[src/rtl/tmr_ctrl_pkg.sv]
// Shared types and helpers for the TMR voter sequencing controller.
package tmr_ctrl_pkg;

  typedef enum logic [1:0] {
    ST_TMR    = 2'd0,
    ST_DMR    = 2'd1,
    ST_RESYNC = 2'd2,
    ST_FATAL  = 2'd3
  } tmr_state_e;

  typedef logic [1:0] replica_id_t;

  typedef struct packed {
    replica_id_t a;
    replica_id_t b;
  } replica_pair_t;

  localparam replica_id_t RST_SEL_A = 2'd0;
  localparam replica_id_t RST_SEL_B = 2'd1;

  // Surviving pair once one replica is excluded from the vote.
  function automatic replica_pair_t pair_of(input replica_id_t faulty);
    replica_pair_t p;
    case (faulty)
      2'd0:    begin p.a = 2'd1; p.b = 2'd2; end
      2'd1:    begin p.a = 2'd0; p.b = 2'd2; end
      default: begin p.a = 2'd0; p.b = 2'd1; end
    endcase
    return p;
  endfunction

endpackage

[src/rtl/tmr_fault_manager_err_counter.sv]
// Saturating up/down per-replica error counter; inc and dec together cancel.
module tmr_err_counter #(
  parameter int unsigned CNT_W = 4
) (
  input  logic             i_clk,
  input  logic             i_rst,
  input  logic             i_inc,
  input  logic             i_dec,
  input  logic             i_clr,
  output logic [CNT_W-1:0] o_cnt_next
);

  logic [CNT_W-1:0] r_cnt;
  logic [CNT_W-1:0] w_next;

  always_comb begin
    w_next = r_cnt;
    if (i_clr) begin
      w_next = '0;
    end else if (i_inc && !i_dec) begin
      if (r_cnt != '1) w_next = r_cnt + 1'b1;
    end else if (i_dec && !i_inc) begin
      if (r_cnt != '0) w_next = r_cnt - 1'b1;
    end
  end

  always_ff @(posedge i_clk) begin
    if (i_rst) r_cnt <= '0;
    else       r_cnt <= w_next;
  end

  assign o_cnt_next = w_next;

endmodule

[src/rtl/tmr_fault_manager.sv]
// Sequencing controller for a 3-way majority voter: leaky per-replica error
// counts, fallback to two-input mode, resync handshake and probation.
module tmr_fault_manager
  import tmr_ctrl_pkg::*;
#(
  parameter int unsigned CNT_W     = 4,
  parameter int unsigned THRESHOLD = 4,
  parameter int unsigned WINDOW    = 256,
  parameter int unsigned PROBATION = 16
) (
  input  logic       clk_i,
  input  logic       rst_i,
  input  logic       vote_valid_i,
  input  logic [2:0] err_detected_i,
  output logic       only_two_o,
  output logic [1:0] sel_a_o,
  output logic [1:0] sel_b_o,
  output logic [2:0] faulty_o,
  output logic       resync_req_o,
  output logic [1:0] resync_id_o,
  input  logic       resync_ack_i,
  output logic       fatal_o,
  output logic [1:0] state_o
);

  localparam int unsigned WIN_W  = $clog2(WINDOW);
  localparam int unsigned PROB_W = $clog2(PROBATION + 1);

  tmr_state_e         r_state;
  logic [WIN_W-1:0]   r_win;
  logic [PROB_W-1:0]  r_prob;
  logic               r_only_two;
  replica_id_t        r_sel_a;
  replica_id_t        r_sel_b;
  logic [2:0]         r_faulty;
  logic               r_req;
  replica_id_t        r_id;
  logic               r_fatal;

  logic               w_in_tmr;
  logic               w_leak;
  logic               w_pair_err;
  logic               w_prob_done;
  logic               w_back_to_tmr;
  logic [2:0]         w_inc;
  logic [2:0]         w_clr;
  logic [2:0]         w_reach;
  logic [1:0]         w_nreach;
  replica_id_t        w_reach_id;
  replica_pair_t      w_pair;
  logic [CNT_W-1:0]   w_cnt_next [3];

  assign w_in_tmr      = (r_state == ST_TMR);
  assign w_leak        = &r_win;
  assign w_pair_err    = err_detected_i[0] | err_detected_i[1];
  assign w_prob_done   = (r_prob == PROB_W'(PROBATION - 1));
  assign w_back_to_tmr = (r_state == ST_RESYNC) && vote_valid_i && !w_pair_err && w_prob_done;

  for (genvar k = 0; k < 3; k++) begin : g_cnt
    assign w_inc[k] = w_in_tmr && vote_valid_i && err_detected_i[k];
    assign w_clr[k] = w_back_to_tmr && (r_id == replica_id_t'(k));

    tmr_err_counter #(.CNT_W(CNT_W)) u_cnt (
      .i_clk      (clk_i),
      .i_rst      (rst_i),
      .i_inc      (w_inc[k]),
      .i_dec      (w_in_tmr && w_leak),
      .i_clr      (w_clr[k]),
      .o_cnt_next (w_cnt_next[k])
    );

    // Only a counter that is incrementing this cycle can newly cross.
    assign w_reach[k] = w_inc[k] && (w_cnt_next[k] >= CNT_W'(THRESHOLD));
  end

  assign w_nreach   = {1'b0, w_reach[0]} + {1'b0, w_reach[1]} + {1'b0, w_reach[2]};
  assign w_reach_id = w_reach[0] ? 2'd0 : (w_reach[1] ? 2'd1 : 2'd2);
  assign w_pair     = pair_of(w_reach_id);

  always_ff @(posedge clk_i) begin
    if (rst_i) begin
      r_state    <= ST_TMR;
      r_win      <= '0;
      r_prob     <= '0;
      r_only_two <= 1'b0;
      r_sel_a    <= RST_SEL_A;
      r_sel_b    <= RST_SEL_B;
      r_faulty   <= '0;
      r_req      <= 1'b0;
      r_id       <= '0;
      r_fatal    <= 1'b0;
    end else begin
      r_win <= r_win + 1'b1;
      case (r_state)
        ST_TMR: begin
          if (vote_valid_i) begin
            if ((&err_detected_i) || (w_nreach >= 2'd2)) begin
              r_state <= ST_FATAL;
              r_fatal <= 1'b1;
            end else if (w_nreach == 2'd1) begin
              r_state    <= ST_DMR;
              r_only_two <= 1'b1;
              r_faulty   <= w_reach;
              r_req      <= 1'b1;
              r_id       <= w_reach_id;
              r_sel_a    <= w_pair.a;
              r_sel_b    <= w_pair.b;
            end
          end
        end
        ST_DMR: begin
          if (vote_valid_i && w_pair_err) begin
            r_state <= ST_FATAL;
            r_fatal <= 1'b1;
          end else if (resync_ack_i) begin
            r_state <= ST_RESYNC;
            r_req   <= 1'b0;
            r_prob  <= '0;
          end
        end
        ST_RESYNC: begin
          if (vote_valid_i) begin
            if (w_pair_err) begin
              r_state <= ST_FATAL;
              r_fatal <= 1'b1;
            end else if (w_prob_done) begin
              r_state    <= ST_TMR;
              r_faulty   <= '0;
              r_only_two <= 1'b0;
              r_sel_a    <= RST_SEL_A;
              r_sel_b    <= RST_SEL_B;
            end else begin
              r_prob <= r_prob + 1'b1;
            end
          end
        end
        default: ;
      endcase
    end
  end

  assign only_two_o   = r_only_two;
  assign sel_a_o      = r_sel_a;
  assign sel_b_o      = r_sel_b;
  assign faulty_o     = r_faulty;
  assign resync_req_o = r_req;
  assign resync_id_o  = r_id;
  assign fatal_o      = r_fatal;
  assign state_o      = r_state;

endmodule

[config.mk]
export PLATFORM = ihp-sg13g2
export DESIGN_NAME = tmr_fault_manager
export DESIGN_NICKNAME = d
export VERILOG_FILES = /design/src/rtl/tmr_ctrl_pkg.sv /design/src/rtl/tmr_fault_manager_err_counter.sv /design/src/rtl/tmr_fault_manager.sv
export SDC_FILE = /design/constraint.sdc
export NUM_CORES = 1
export LEC_CHECK = 0
export BUFFER_PORTS_ARGS = -buffer_cell sg13g2_buf_2
export CAP_MARGIN = 15
export CORE_MARGIN = 24
export CORE_UTILIZATION = 40
export CTS_BUF_LIST = sg13g2_buf_4
export DETAILED_ROUTE_END_ITERATION = 6
export SETUP_SLACK_MARGIN = 0.2
export SLEW_MARGIN = 20
export SYNTH_ARGS = -nofsm -noshare
export SYNTH_HDL_FRONTEND = slang
export SYNTH_SLANG_ARGS = --single-unit
[constraint.sdc]
create_clock -name clk_i -period 1.8 [get_ports clk_i]
set_input_delay 0.09 -clock clk_i [delete_from_list [all_inputs] [get_ports clk_i]]
set_output_delay 0.09 -clock clk_i [all_outputs]
set_load 0.01 [all_outputs]
==> impl_results.md, run 1 <==
* CTS sink cnt at 37
* Commonest cells in the netlist: dfrbpq_1 (37), nor2_1 (35), a21oi_1 (31)
* Mapped Cells at 301
* Largest net degree at the start of global routing at 9
* Run status: finished clean
* Setup CP Type: flip-flop to flip-flop
* Clock root buffer: buf_4
* Post-route cell area at 5068 um^2
* Setup violators final at 0
* Worst clock skew at 5.967 ps
* CTS buffer count at 9
* Synth Register Bits at 37
* Slew @ Worst Pin at 274.5 ps
* CTS max path bufs at 2
* Area Growth Syn to Fin at 19.56%
* Final WL at 7.824 mm
* Rows at 26
* Share of layout cells above drive strength 1 at 12.72%
* Register area share after synthesis at 42.77%
* Relative slew slack at 89.05%
* PwrDens at 323.6 nW/um^2
* Initial detailed-routing violation count at 183
* Mapped Area at 4238 um^2
* Synth top area share at 42.77%
* Gr ovfl total at 0
* Syn Area/Cell at 14.08 um^2
* Logic pwr share at 7.5%
* Vias in the first global route at 2,133
* Reg power frac at 69.4%
* Min cycle time layout at 1535 ps
* Hold_buf cts at 0
* TNS Setup at 0 ps
* RSZ-0062 raised after global routing: yes
* Clock latency on the worst-skew pair at 230 ps
* DR vias/cell at 5.690
* Num ports at 21
* Final core occ at 50.20%
* Die X at 150.9 um
* Input/output buffers at 19
* Die H at 150.9 um
* Total vias in the final route at 2,236
* Hold Path Class: primary input to flip-flop
* Drt pass-1 iters at 4
* First-pass GRT wire length at 12.50 mm
* Maxcap violations at 0
* VDD IR-drop max at 2.703 mV
* Max-fanout violation count at 0
* Core region area at 10,100 um^2
* Routed Antenna Nets at 0
* TAP cells at 0
* Final Hold Viols at 0
* Leading cell type by number of instances after synthesis: dfrbpq_1
* CP startpoint kind: flip-flop
* Net Switching at 0.2783 mW
* DRC viols at 0
* Initial core utilization at 41.98%
* Worst endpoint required time at 1910 ps
* DR WL/cell at 19.91 um
* Largest area contributor in the netlist: dfrbpq_1
* Die area at 22,780 um^2
* Setup WS post-layout at 265.1 ps
* Flop-to-flop setup slack at 270 ps
* Share of total power in the clock network at 23.2%
* Yosys warns at 1
* Area after DPL at 4710 um^2
* Pre-CTS setup slack at -14.26 ps
* Post-synth top flop: dfrbpq_1
* CP max FO at 6
* Fmax achieved at 651.5 MHz
* Leak at 331.7 nW
* Final #Nets at 399
* Initial antenna violation count at 0
* H-Tree Depth at 3
* Fin crit share at 85.27%
* Top cells by area, synth: dfrbpq_1 (43%), a21oi_1 (6.6%), o21ai_1 (6.4%)
* Total GRT Usage at 4.945%
* CTS tree: done
* P_int at 1.361 mW
* Final Max Slew Viols at 0
* Switching portion of total power at 16.97%
* Hpwl dp at 6.033 mm
* RePlAce Congestion at 0.4697
* Clk slew on worst S/H paths at 40 ps
* Worst Path Arrival at 1640 ps
* Element type at the critical path end: flip-flop
* Cell variety after synth at 30
* Antenna Cells at 0
==> cell type report <==
cell class / instances / area (um^2)
Inverter: 16 / 87.09
Timing Repair Buffer: 58 / 489.9
Clock inverter: 3 / 16.33
Multi-Input combinational cell: 232 / 2246
Fill cell: 603 / 5028
Tie cell: 38 / 275.8
Sequential cell: 37 / 1822
Clock buffer: 9 / 130.6
==> routing by layer <==
metal   vias up  wire [um]  track usage (%)
Metal1     1229          -                -
Metal2      962       4109            12.28
Metal3       45       3414            7.886
Metal4        0        301           0.1231
Metal5        -          0                0
==> cell usage in the layout, fill, tap and decap left out, drive strengths merged <==
master / instances
a21oi: 32
and3: 4
inv: 19
nand3: 17
o21ai: 30
or4: 1
nor2: 35
nand2b: 12
xnor2: 4
tiehi: 37
and4: 3
xor2: 5
and2: 13
buf: 67
a221oi: 7
a22oi: 6
or3: 3
nor4: 6
a21o: 6
nand4: 5
or2: 8
nand2: 20
nor2b: 3
tielo: 1
dfrbpq: 37
nand3b: 2
nor3: 10
==> registers in the layout (all words and copies together), names as in the netlist, 2 cells and up <==
signal,cells
faulty_o,2
g_cnt.u_cnt.r_cnt,12
r_prob,5
r_win,8
resync_id_o,2
sel_b_o,2
state_o,2
==> cell families (layout without fill, tap and decap cells) <==
kind of cell,count (synthesis),in the layout,synth area share (%)
DFF,37,37,42.77
xor gates and xnor gates,9,9,3.082
other,2,38,0.3425
AOI/OAI and AO/OA,81,81,19.13
buffers and inverters,30,86,4.624
and+or+nand+nor,142,142,30.05
==> path summary, 6_finish.rpt <==
check	cells after the start	from	to
min	2	rst_i	faulty_o[2]
max	10	r_win[3]	sel_b_o[1]
max reg2reg	10	r_win[3]	sel_b_o[1]
min reg2reg	2	r_prob[4]	r_prob[4]
==> repair_timing <==
item | CTS | global route
pin swaps | 5 | 10
endpoints found under the setup margin | 12 | 12
resized for setup | 2 | 14
setup buffers | 9 | 10
==> worst max-delay path, stage by stage, from the launching register on <==
cell and delay, ps:
dfrbpq_2 200, nand4_1 160, buf_2 120, nor4_2 170, a21o_1 140, a221oi_1 120
buf_2 140, nand3b_1 110, nand3_1 70, buf_4 110, a21o_1 100
==> power groups by stage <==
stage / Sequential, mW / Combinational (mW) / Clock [mW]
after floorplan: 1.15 / 0.0800 / 0
after global placement: 1.15 / 0.113 / 0
after detailed placement: 1.15 / 0.112 / 0
after CTS: 1.14 / 0.113 / 0.399
after global routing: 1.14 / 0.140 / 0.438
final: 1.14 / 0.123 / 0.380
==> per-stage QoR <==
step	std cells	power, mW	hold WS [ps]
5_1_grt	393	1.714	21.67
6_report	393	1.640	44.88
4_1_cts	383	1.647	22.53
3_5_place_dp	362	1.261	268.9
2_1_floorplan	337	1.228	230.2
3_3_place_gp	362	1.261	266.1
(Power assumes the default switching activity.)
==> run 2, diff against run 1 <==
Settings changed: SYNTH_HIERARCHICAL from default to 1.
==> run 2 against run 1 <==
The run now ends with setup timing unresolved. Sequential cell count stayed put. Sequential power about the same. Critical path type unchanged. Clock power rose by 4%. Maximum frequency down 40%.
==> impl_results.md, run 2 <==
* Largest registers: g_cnt.u_cnt/r_cnt (12), r_win (8), r_prob (5)
* Top reg by flops: g_cnt.u_cnt/r_cnt
* Worst clock skew at 8.616 ps (+2.649 ps)
* Gr ovfl total at 0 (unchanged)
* Hold Crit Depth at 2 (unchanged)
* Final core occ at 64.05% (+14 points)
* Flop-to-flop setup slack at -770 ps (-1040 ps)
* Slew @ Worst Pin at 240.2 ps (-34.38 ps)
* PwrDens at 272.7 nW/um^2 (-16%)
* Total GRT Usage at 5.658% (+0.71 points)
* Initial antenna violation count at 0 (unchanged)
* Hold Path Class: primary input to flip-flop
* Num ports at 21 (unchanged)
* CTS max path bufs at 2 (unchanged)
* Largest net degree at the start of global routing at 9 (unchanged)
* Clk slew on worst S/H paths at 50 ps (about the same)
* Die area at 22,700 um^2 (-0.35%)
* Commonest cells after routing, fill and taps aside: buf_1 (163), buf_2 (46), tiehi (37)
* Hold_buf cts at 0 (unchanged)
* Final WL at 11.41 mm (+46%)
* Final #Nets at 554 (+39%)
* Max FFs per register at 12 (unchanged)
* Most common cell after layout, fill and taps aside: buf_1
* First-pass GRT wire length at 14.47 mm (+16%)
* Share of layout cells above drive strength 1 at 15.94% (+3.2 points)
* Die X at 150.7 um (-0.18%)
* CTS tree: done
* Routed Antenna Nets at 0 (unchanged)
* CP max stage delay at 200 ps (about the same)
* Total vias in the final route at 2,966 (+33%)
* Worst R2R End: r_win[7]
* HP Start: rst_i
* Antenna Cells at 0 (unchanged)
* RePlAce Congestion at 0.4794 (+2.1%)
* Maxcap violations at 0 (unchanged)
* DRC viols at 0 (unchanged)
* Non-Filler Instances at 552 (+40%)
* DR vias/cell at 5.373 (-5.6%)
* Fmax achieved at 388.5 MHz (-40%)
* Initial detailed-routing violation count at 293 (+60%)
* Final Max Slew Viols at 0 (unchanged)
* Min cycle time layout at 2574 ps (+1039 ps)
* Area after DPL at 5147 um^2 (+9.3%)
* Clock latency on the worst-skew pair at 230 ps (about the same)
* Yosys warns at 6 (+5)
* Element type at the critical path end: flip-flop
* Relative slew slack at 90.42% (+1.4 points)
* Clock root buffer: buf_4
* Run status: finished, violations left
* Worst endpoint required time at 1910 ps (about the same)
* Setup CP Type: flip-flop to flip-flop
* Initial core utilization at 41.96% (about the same)
* Area Growth Syn to Fin at 52.62%
* Mapped Area at 4217 um^2 (-0.51%)
* RSZ-0062 raised after global routing: yes
* Mapped Cells at 293 (-2.7%)
* CP startpoint kind: flip-flop
* Rows at 26 (unchanged)
* Drt pass-1 iters at 4 (unchanged)
* Fin crit share at 143.0% (+58 points)
* Final Hold Viols at 0 (unchanged)
* DR WL/cell at 20.67 um (+3.8%)
* Setup WS post-layout at -774.1 ps (-1039 ps)
* Core region area at 10,050 um^2 (-0.47%)
* H-Tree Depth at 3 (unchanged)
* Reg2Reg Depth at 28 (+18)
* Input/output buffers at 19 (unchanged)
* Slowest-stage cell, CP: dfrbpq_2
* Setup violators final at 18 (+18)
* Syn Area/Cell at 14.39 um^2 (+2.2%)
* Hpwl dp at 6.339 mm (+5.1%)
* Placed insts at 415 (+15%)
* Worst Path Arrival at 2680 ps (+1040 ps)
* Die H at 150.7 um (-0.18%)
* TAP cells at 0 (unchanged)
* CTS buffer count at 9 (unchanged)
* VDD IR-drop max at 3.815 mV (+41%)
* Vias in the first global route at 2,514 (+18%)
* Failing checks: setup timing
* CTS sink cnt at 37 (unchanged)
* Post-route cell area at 6436 um^2 (+27%)
* Critical path's most frequent cell: buf_1
* Worst r2r src: r_win[0]
* Leak at 262.5 nW (-21%)
* Max-fanout violation count at 0 (unchanged)
* WHS Endpoint: resync_id_o[1]
* CP max FO at 2 (-4)
==> run 2: power breakdown <==
part	internal [mW]	total (mW)	switching, mW
logic	0.0964	0.223	0.127
registers	1.13	1.14	0.00801
clock network	0.195	0.396	0.200
total	1.42	1.76	0.335
==> run 2: worst max-delay path: cells and delay by family, from the launching register on <==
kind	cells	cell delay [ps]
XOR/XNOR	1	110
buffers and inverters	23	1680
flip-flops	1	200
AND/OR/NAND/NOR	4	470
==> run 2: through the flow <==
step	setup slack, ps	hold WS [ps]	TNS, ps	power (mW)
floorplan	-811.1	151.4	-6976	1.267
global placement	-381.2	284.2	-3903	1.333
detailed placement	-451.1	285.1	-4468	1.333
CTS	-380.6	50.67	-4904	1.728
global route	-952.6	62.44	-14410	1.827
finish	-774.1	66.00	-11300	1.755
==> run 2: how the worst max path moves through the flow <==
stage | startpoint | endpoint | slack (ps) | cells past startpoint
3_5_place_dp | r_win[2] | sel_b_o[1] | -450 | 14
2_1_floorplan | r_win[0] | faulty_o[0] | -810 | 14
6_report | r_win[0] | r_win[7] | -770 | 28
3_3_place_gp | r_win[2] | sel_b_o[1] | -380 | 15
5_1_grt | r_win[2] | r_win[2] | -950 | 32
4_1_cts | r_win[1] | sel_b_o[1] | -380 | 14
==> run 2: what timing repair did <==
action / CTS / global route
setup buffers: 54 / 67
pin swaps: 11 / 20
endpoints found under the setup margin: 12 / 25
gates resized for setup: 11 / 46
==> run 2: layout make-up <==
| class | instances | area [um^2] |
|---|---|---|
| Tie cell | 38 | 275.8 |
| Sequential cell | 37 | 1814 |
| Timing Repair Buffer | 217 | 1780 |
| Inverter | 20 | 114.3 |
| Clock buffer | 9 | 130.6 |
| Fill cell | 524 | 3612 |
| Clock inverter | 7 | 38.10 |
| Multi-Input combinational cell | 224 | 2283 |
==> run 2: per-layer routing <==
metal   track usage, %  wire (um)  vias up  part of all wire, %
Metal3           8.812       4300      168                   38
Metal5               0          0        -                    0
Metal4               0       1257        0                   11
Metal2           14.47       5851     1280                   51
Metal1               -          -     1518                    -
==> run 3, diff against run 2 <==
Settings changed: PLACE_DENSITY_LB_ADDON from default to 0.15.
==> run 3 against run 2 <==
The flow still finishes with violations (setup timing). Cell area is 13% lower. Cell count is 17% lower. Die area stayed put. Maximum frequency is 8.4% higher. Highest routed layer unchanged.
==> impl_results.md, run 3 (synthesis gave the netlist of run 2 again) <==
* Run status: finished, violations left
* Failing checks: setup timing
* Antenna Cells at 0 (unchanged)
* Clock root buffer: buf_4
* Reg2Reg Depth at 22 (-21%)
* Worst clock skew at 7.805 ps (-0.8111 ps)
* Hold Path Class: primary input to flip-flop
* Hold_buf cts at 0 (unchanged)
* DRC viols at 0 (unchanged)
* RSZ-0062 raised after global routing: yes
* Leak at 292.8 nW (+12%)
* Input/output buffers at 19 (unchanged)
* Routed Antenna Nets at 0 (unchanged)
* Gr ovfl total at 0 (unchanged)
* CTS buffer count at 9 (unchanged)
* RePlAce Congestion at 0.4579 (-4.5%)
* Die X at 150.7 um (unchanged)
* H-Tree Depth at 3 (unchanged)
* Hold Crit Depth at 2 (unchanged)
* Fin crit share at 132.0% (-11 points)
* Top reg by flops: g_cnt.u_cnt/r_cnt
* Flop-to-flop setup slack at -580 ps (+200 ps)
* Initial antenna violation count at 0 (unchanged)
* Clock latency on the worst-skew pair at 230 ps (about the same)
* Slew @ Worst Pin at 199.4 ps (-40.78 ps)
* First-pass GRT wire length at 13.80 mm (-4.7%)
* CP Buf/Inv Count at 14 (-39%)
* Relative slew slack at 92.05% (+1.6 points)
* Metal2 WL at 4.663 mm (-20%)
* CP startpoint kind: flip-flop
* CP max stage delay at 190 ps (about the same)
* Final core occ at 55.96% (-8.1 points)
* Metal3 WL at 3.593 mm (-16%)
* Setup WS post-layout at -575.4 ps (+198.7 ps)
* Top sig layer: Metal4
* Num ports at 21 (unchanged)
* Multi-input logic area at 2263 um^2 (-0.87%)
* Cell family with most CP delay: buffers and inverters
* Element type at the critical path end: flip-flop
* Largest net degree at the start of global routing at 9 (unchanged)
* TAP cells at 0 (unchanged)
* Fmax achieved at 421.0 MHz (+8.4%)
* Final Hold Viols at 0 (unchanged)
* Die H at 150.7 um (unchanged)
* Reg area at 1814 um^2 (unchanged)
* DR WL/cell at 18.81 um (-9.0%)
* Hpwl dp at 6.537 mm (+3.1%)
* Worst r2r src: r_win[1]
* Worst R2R End: g_cnt[2].u_cnt/r_cnt[2]
* Total vias in the final route at 2,414 (-19%)
* WL Metal4 at 379 um (-70%)
* Fill cells at 610 (+16%)
* Most common cell after layout, fill and taps aside: buf_1
* CP max FO at 5 (+3)
* VDD IR-drop max at 2.385 mV (-37%)
* Initial core utilization at 41.96% (unchanged)
* CTS tree: done
* Crit-path cells: nand3_1 -> nor2_2 -> nand4_1 -> nor4_2 -> buf_2 -> nor2b_2 -> nand3_1 -> a221oi_1 -> buf_1 -> buf_1 -> buf_1 -> buf_1 -> buf_1 -> buf_1 -> buf_1 -> buf_1 -> buf_1 -> buf_1 -> buf_1 -> buf_2 -> buf_2 -> and2_1
* Final #Nets at 461 (-17%)
* Critical path's most frequent cell: buf_1
* Max-fanout violation count at 0 (unchanged)
* Vias in the first global route at 2,374 (-5.6%)
* Drt pass-1 iters at 4 (unchanged)
* CTS sink cnt at 37 (unchanged)
* Largest registers: g_cnt.u_cnt/r_cnt (12), r_win (8), r_prob (5)
* Total GRT Usage at 5.415% (-0.24 points)
* Core region area at 10,050 um^2 (unchanged)
* Initial detailed-routing violation count at 115 (-61%)
* Maxcap violations at 0 (unchanged)
* Final Max Slew Viols at 0 (unchanged)
* PwrDens at 308.0 nW/um^2 (+13%)
* HP Start: rst_i
* Worst Path Arrival at 2490 ps (-190 ps)
* Die area at 22,700 um^2 (unchanged)
* Setup CP Type: flip-flop to flip-flop
* TNS Setup at -6081 ps (+5218 ps)
* Min cycle time layout at 2375 ps (-198.7 ps)
* Rows at 26 (unchanged)
* CTS max path bufs at 2 (unchanged)
* WHS Endpoint: g_cnt[1].u_cnt/r_cnt[0]
* DR vias/cell at 5.259 (-2.1%)
* Setup violators final at 13 (-5)
* Final WL at 8.636 mm (-24%)
* Slowest-stage cell, CP: dfrbpq_1
* Area Growth Syn to Fin at 33.35%
* Commonest cells after routing, fill and taps aside: buf_1 (85), tiehi (37), buf_2 (37)
* Share of layout cells above drive strength 1 at 14.81% (-1.1 points)
* Clk slew on worst S/H paths at 40 ps (about the same)
* Worst endpoint required time at 1910 ps (about the same)
* Max FFs per register at 12 (unchanged)
run 3: changes by cell type in the layout (fill, tap and decap cells not counted), sizes merged:
cell / previous run / this run
buf: 226 / 133
run 3: area by class of cell:
type | count | area share (%)
clock inverters | 7 | 0.6776
clock buffers | 9 | 2.323
multi-input cells | 224 | 40.24
inverters | 20 | 1.968
repair buffers | 124 | 17.62
tie cells | 38 | 4.905
flip-flops and latches | 37 | 32.27
run 3: how the worst max path moves through the flow:
stage	from	endpoint	slack [ps]	cells past startpoint
5_1_grt	r_win[1]	g_cnt[2].u_cnt/r_cnt[2]	-780	22
4_1_cts	r_win[1]	sel_b_o[1]	-420	14
6_report	r_win[1]	g_cnt[2].u_cnt/r_cnt[2]	-580	22
3_5_place_dp	r_win[2]	sel_b_o[0]	-640	15
3_3_place_gp	r_win[2]	sel_b_o[1]	-530	14
2_1_floorplan	r_win[0]	faulty_o[0]	-810	14
run 3: repair_timing:
item                                    CTS  global route
gates resized for setup                  10            16
cloned                                    0             0
setup buffers                            24             5
endpoints found under the setup margin   18            23
pin swaps                                18            11
run 3: report_power, final:
part           internal [mW]  switching [mW]  total (mW)
Clock                  0.195           0.205       0.400
Sequential              1.13         0.00842        1.14
Combinational         0.0839           0.110       0.194
Total                   1.41           0.324        1.73
run 3: metrics by stage:
step                total power [mW]  setup WS (ps)  cell area (um^2)  cells  hold WS (ps)
finish                         1.732         -575.4              5623    459         54.62
global route                   1.817         -781.6              5623    459         41.26
CTS                            1.749         -416.3              5523    454         42.37
detailed placement             1.338         -636.6              5151    414         294.2
global placement               1.337         -533.1              5151    414         289.8
floorplan                      1.267         -811.1              4482    326         151.4
run 3: metal layers:
metal	vias to the layer above	global-route usage, %
Metal5	-	0
Metal4	0	0.2471
Metal3	64	8.100
Metal2	1025	14.04
Metal1	1325	-
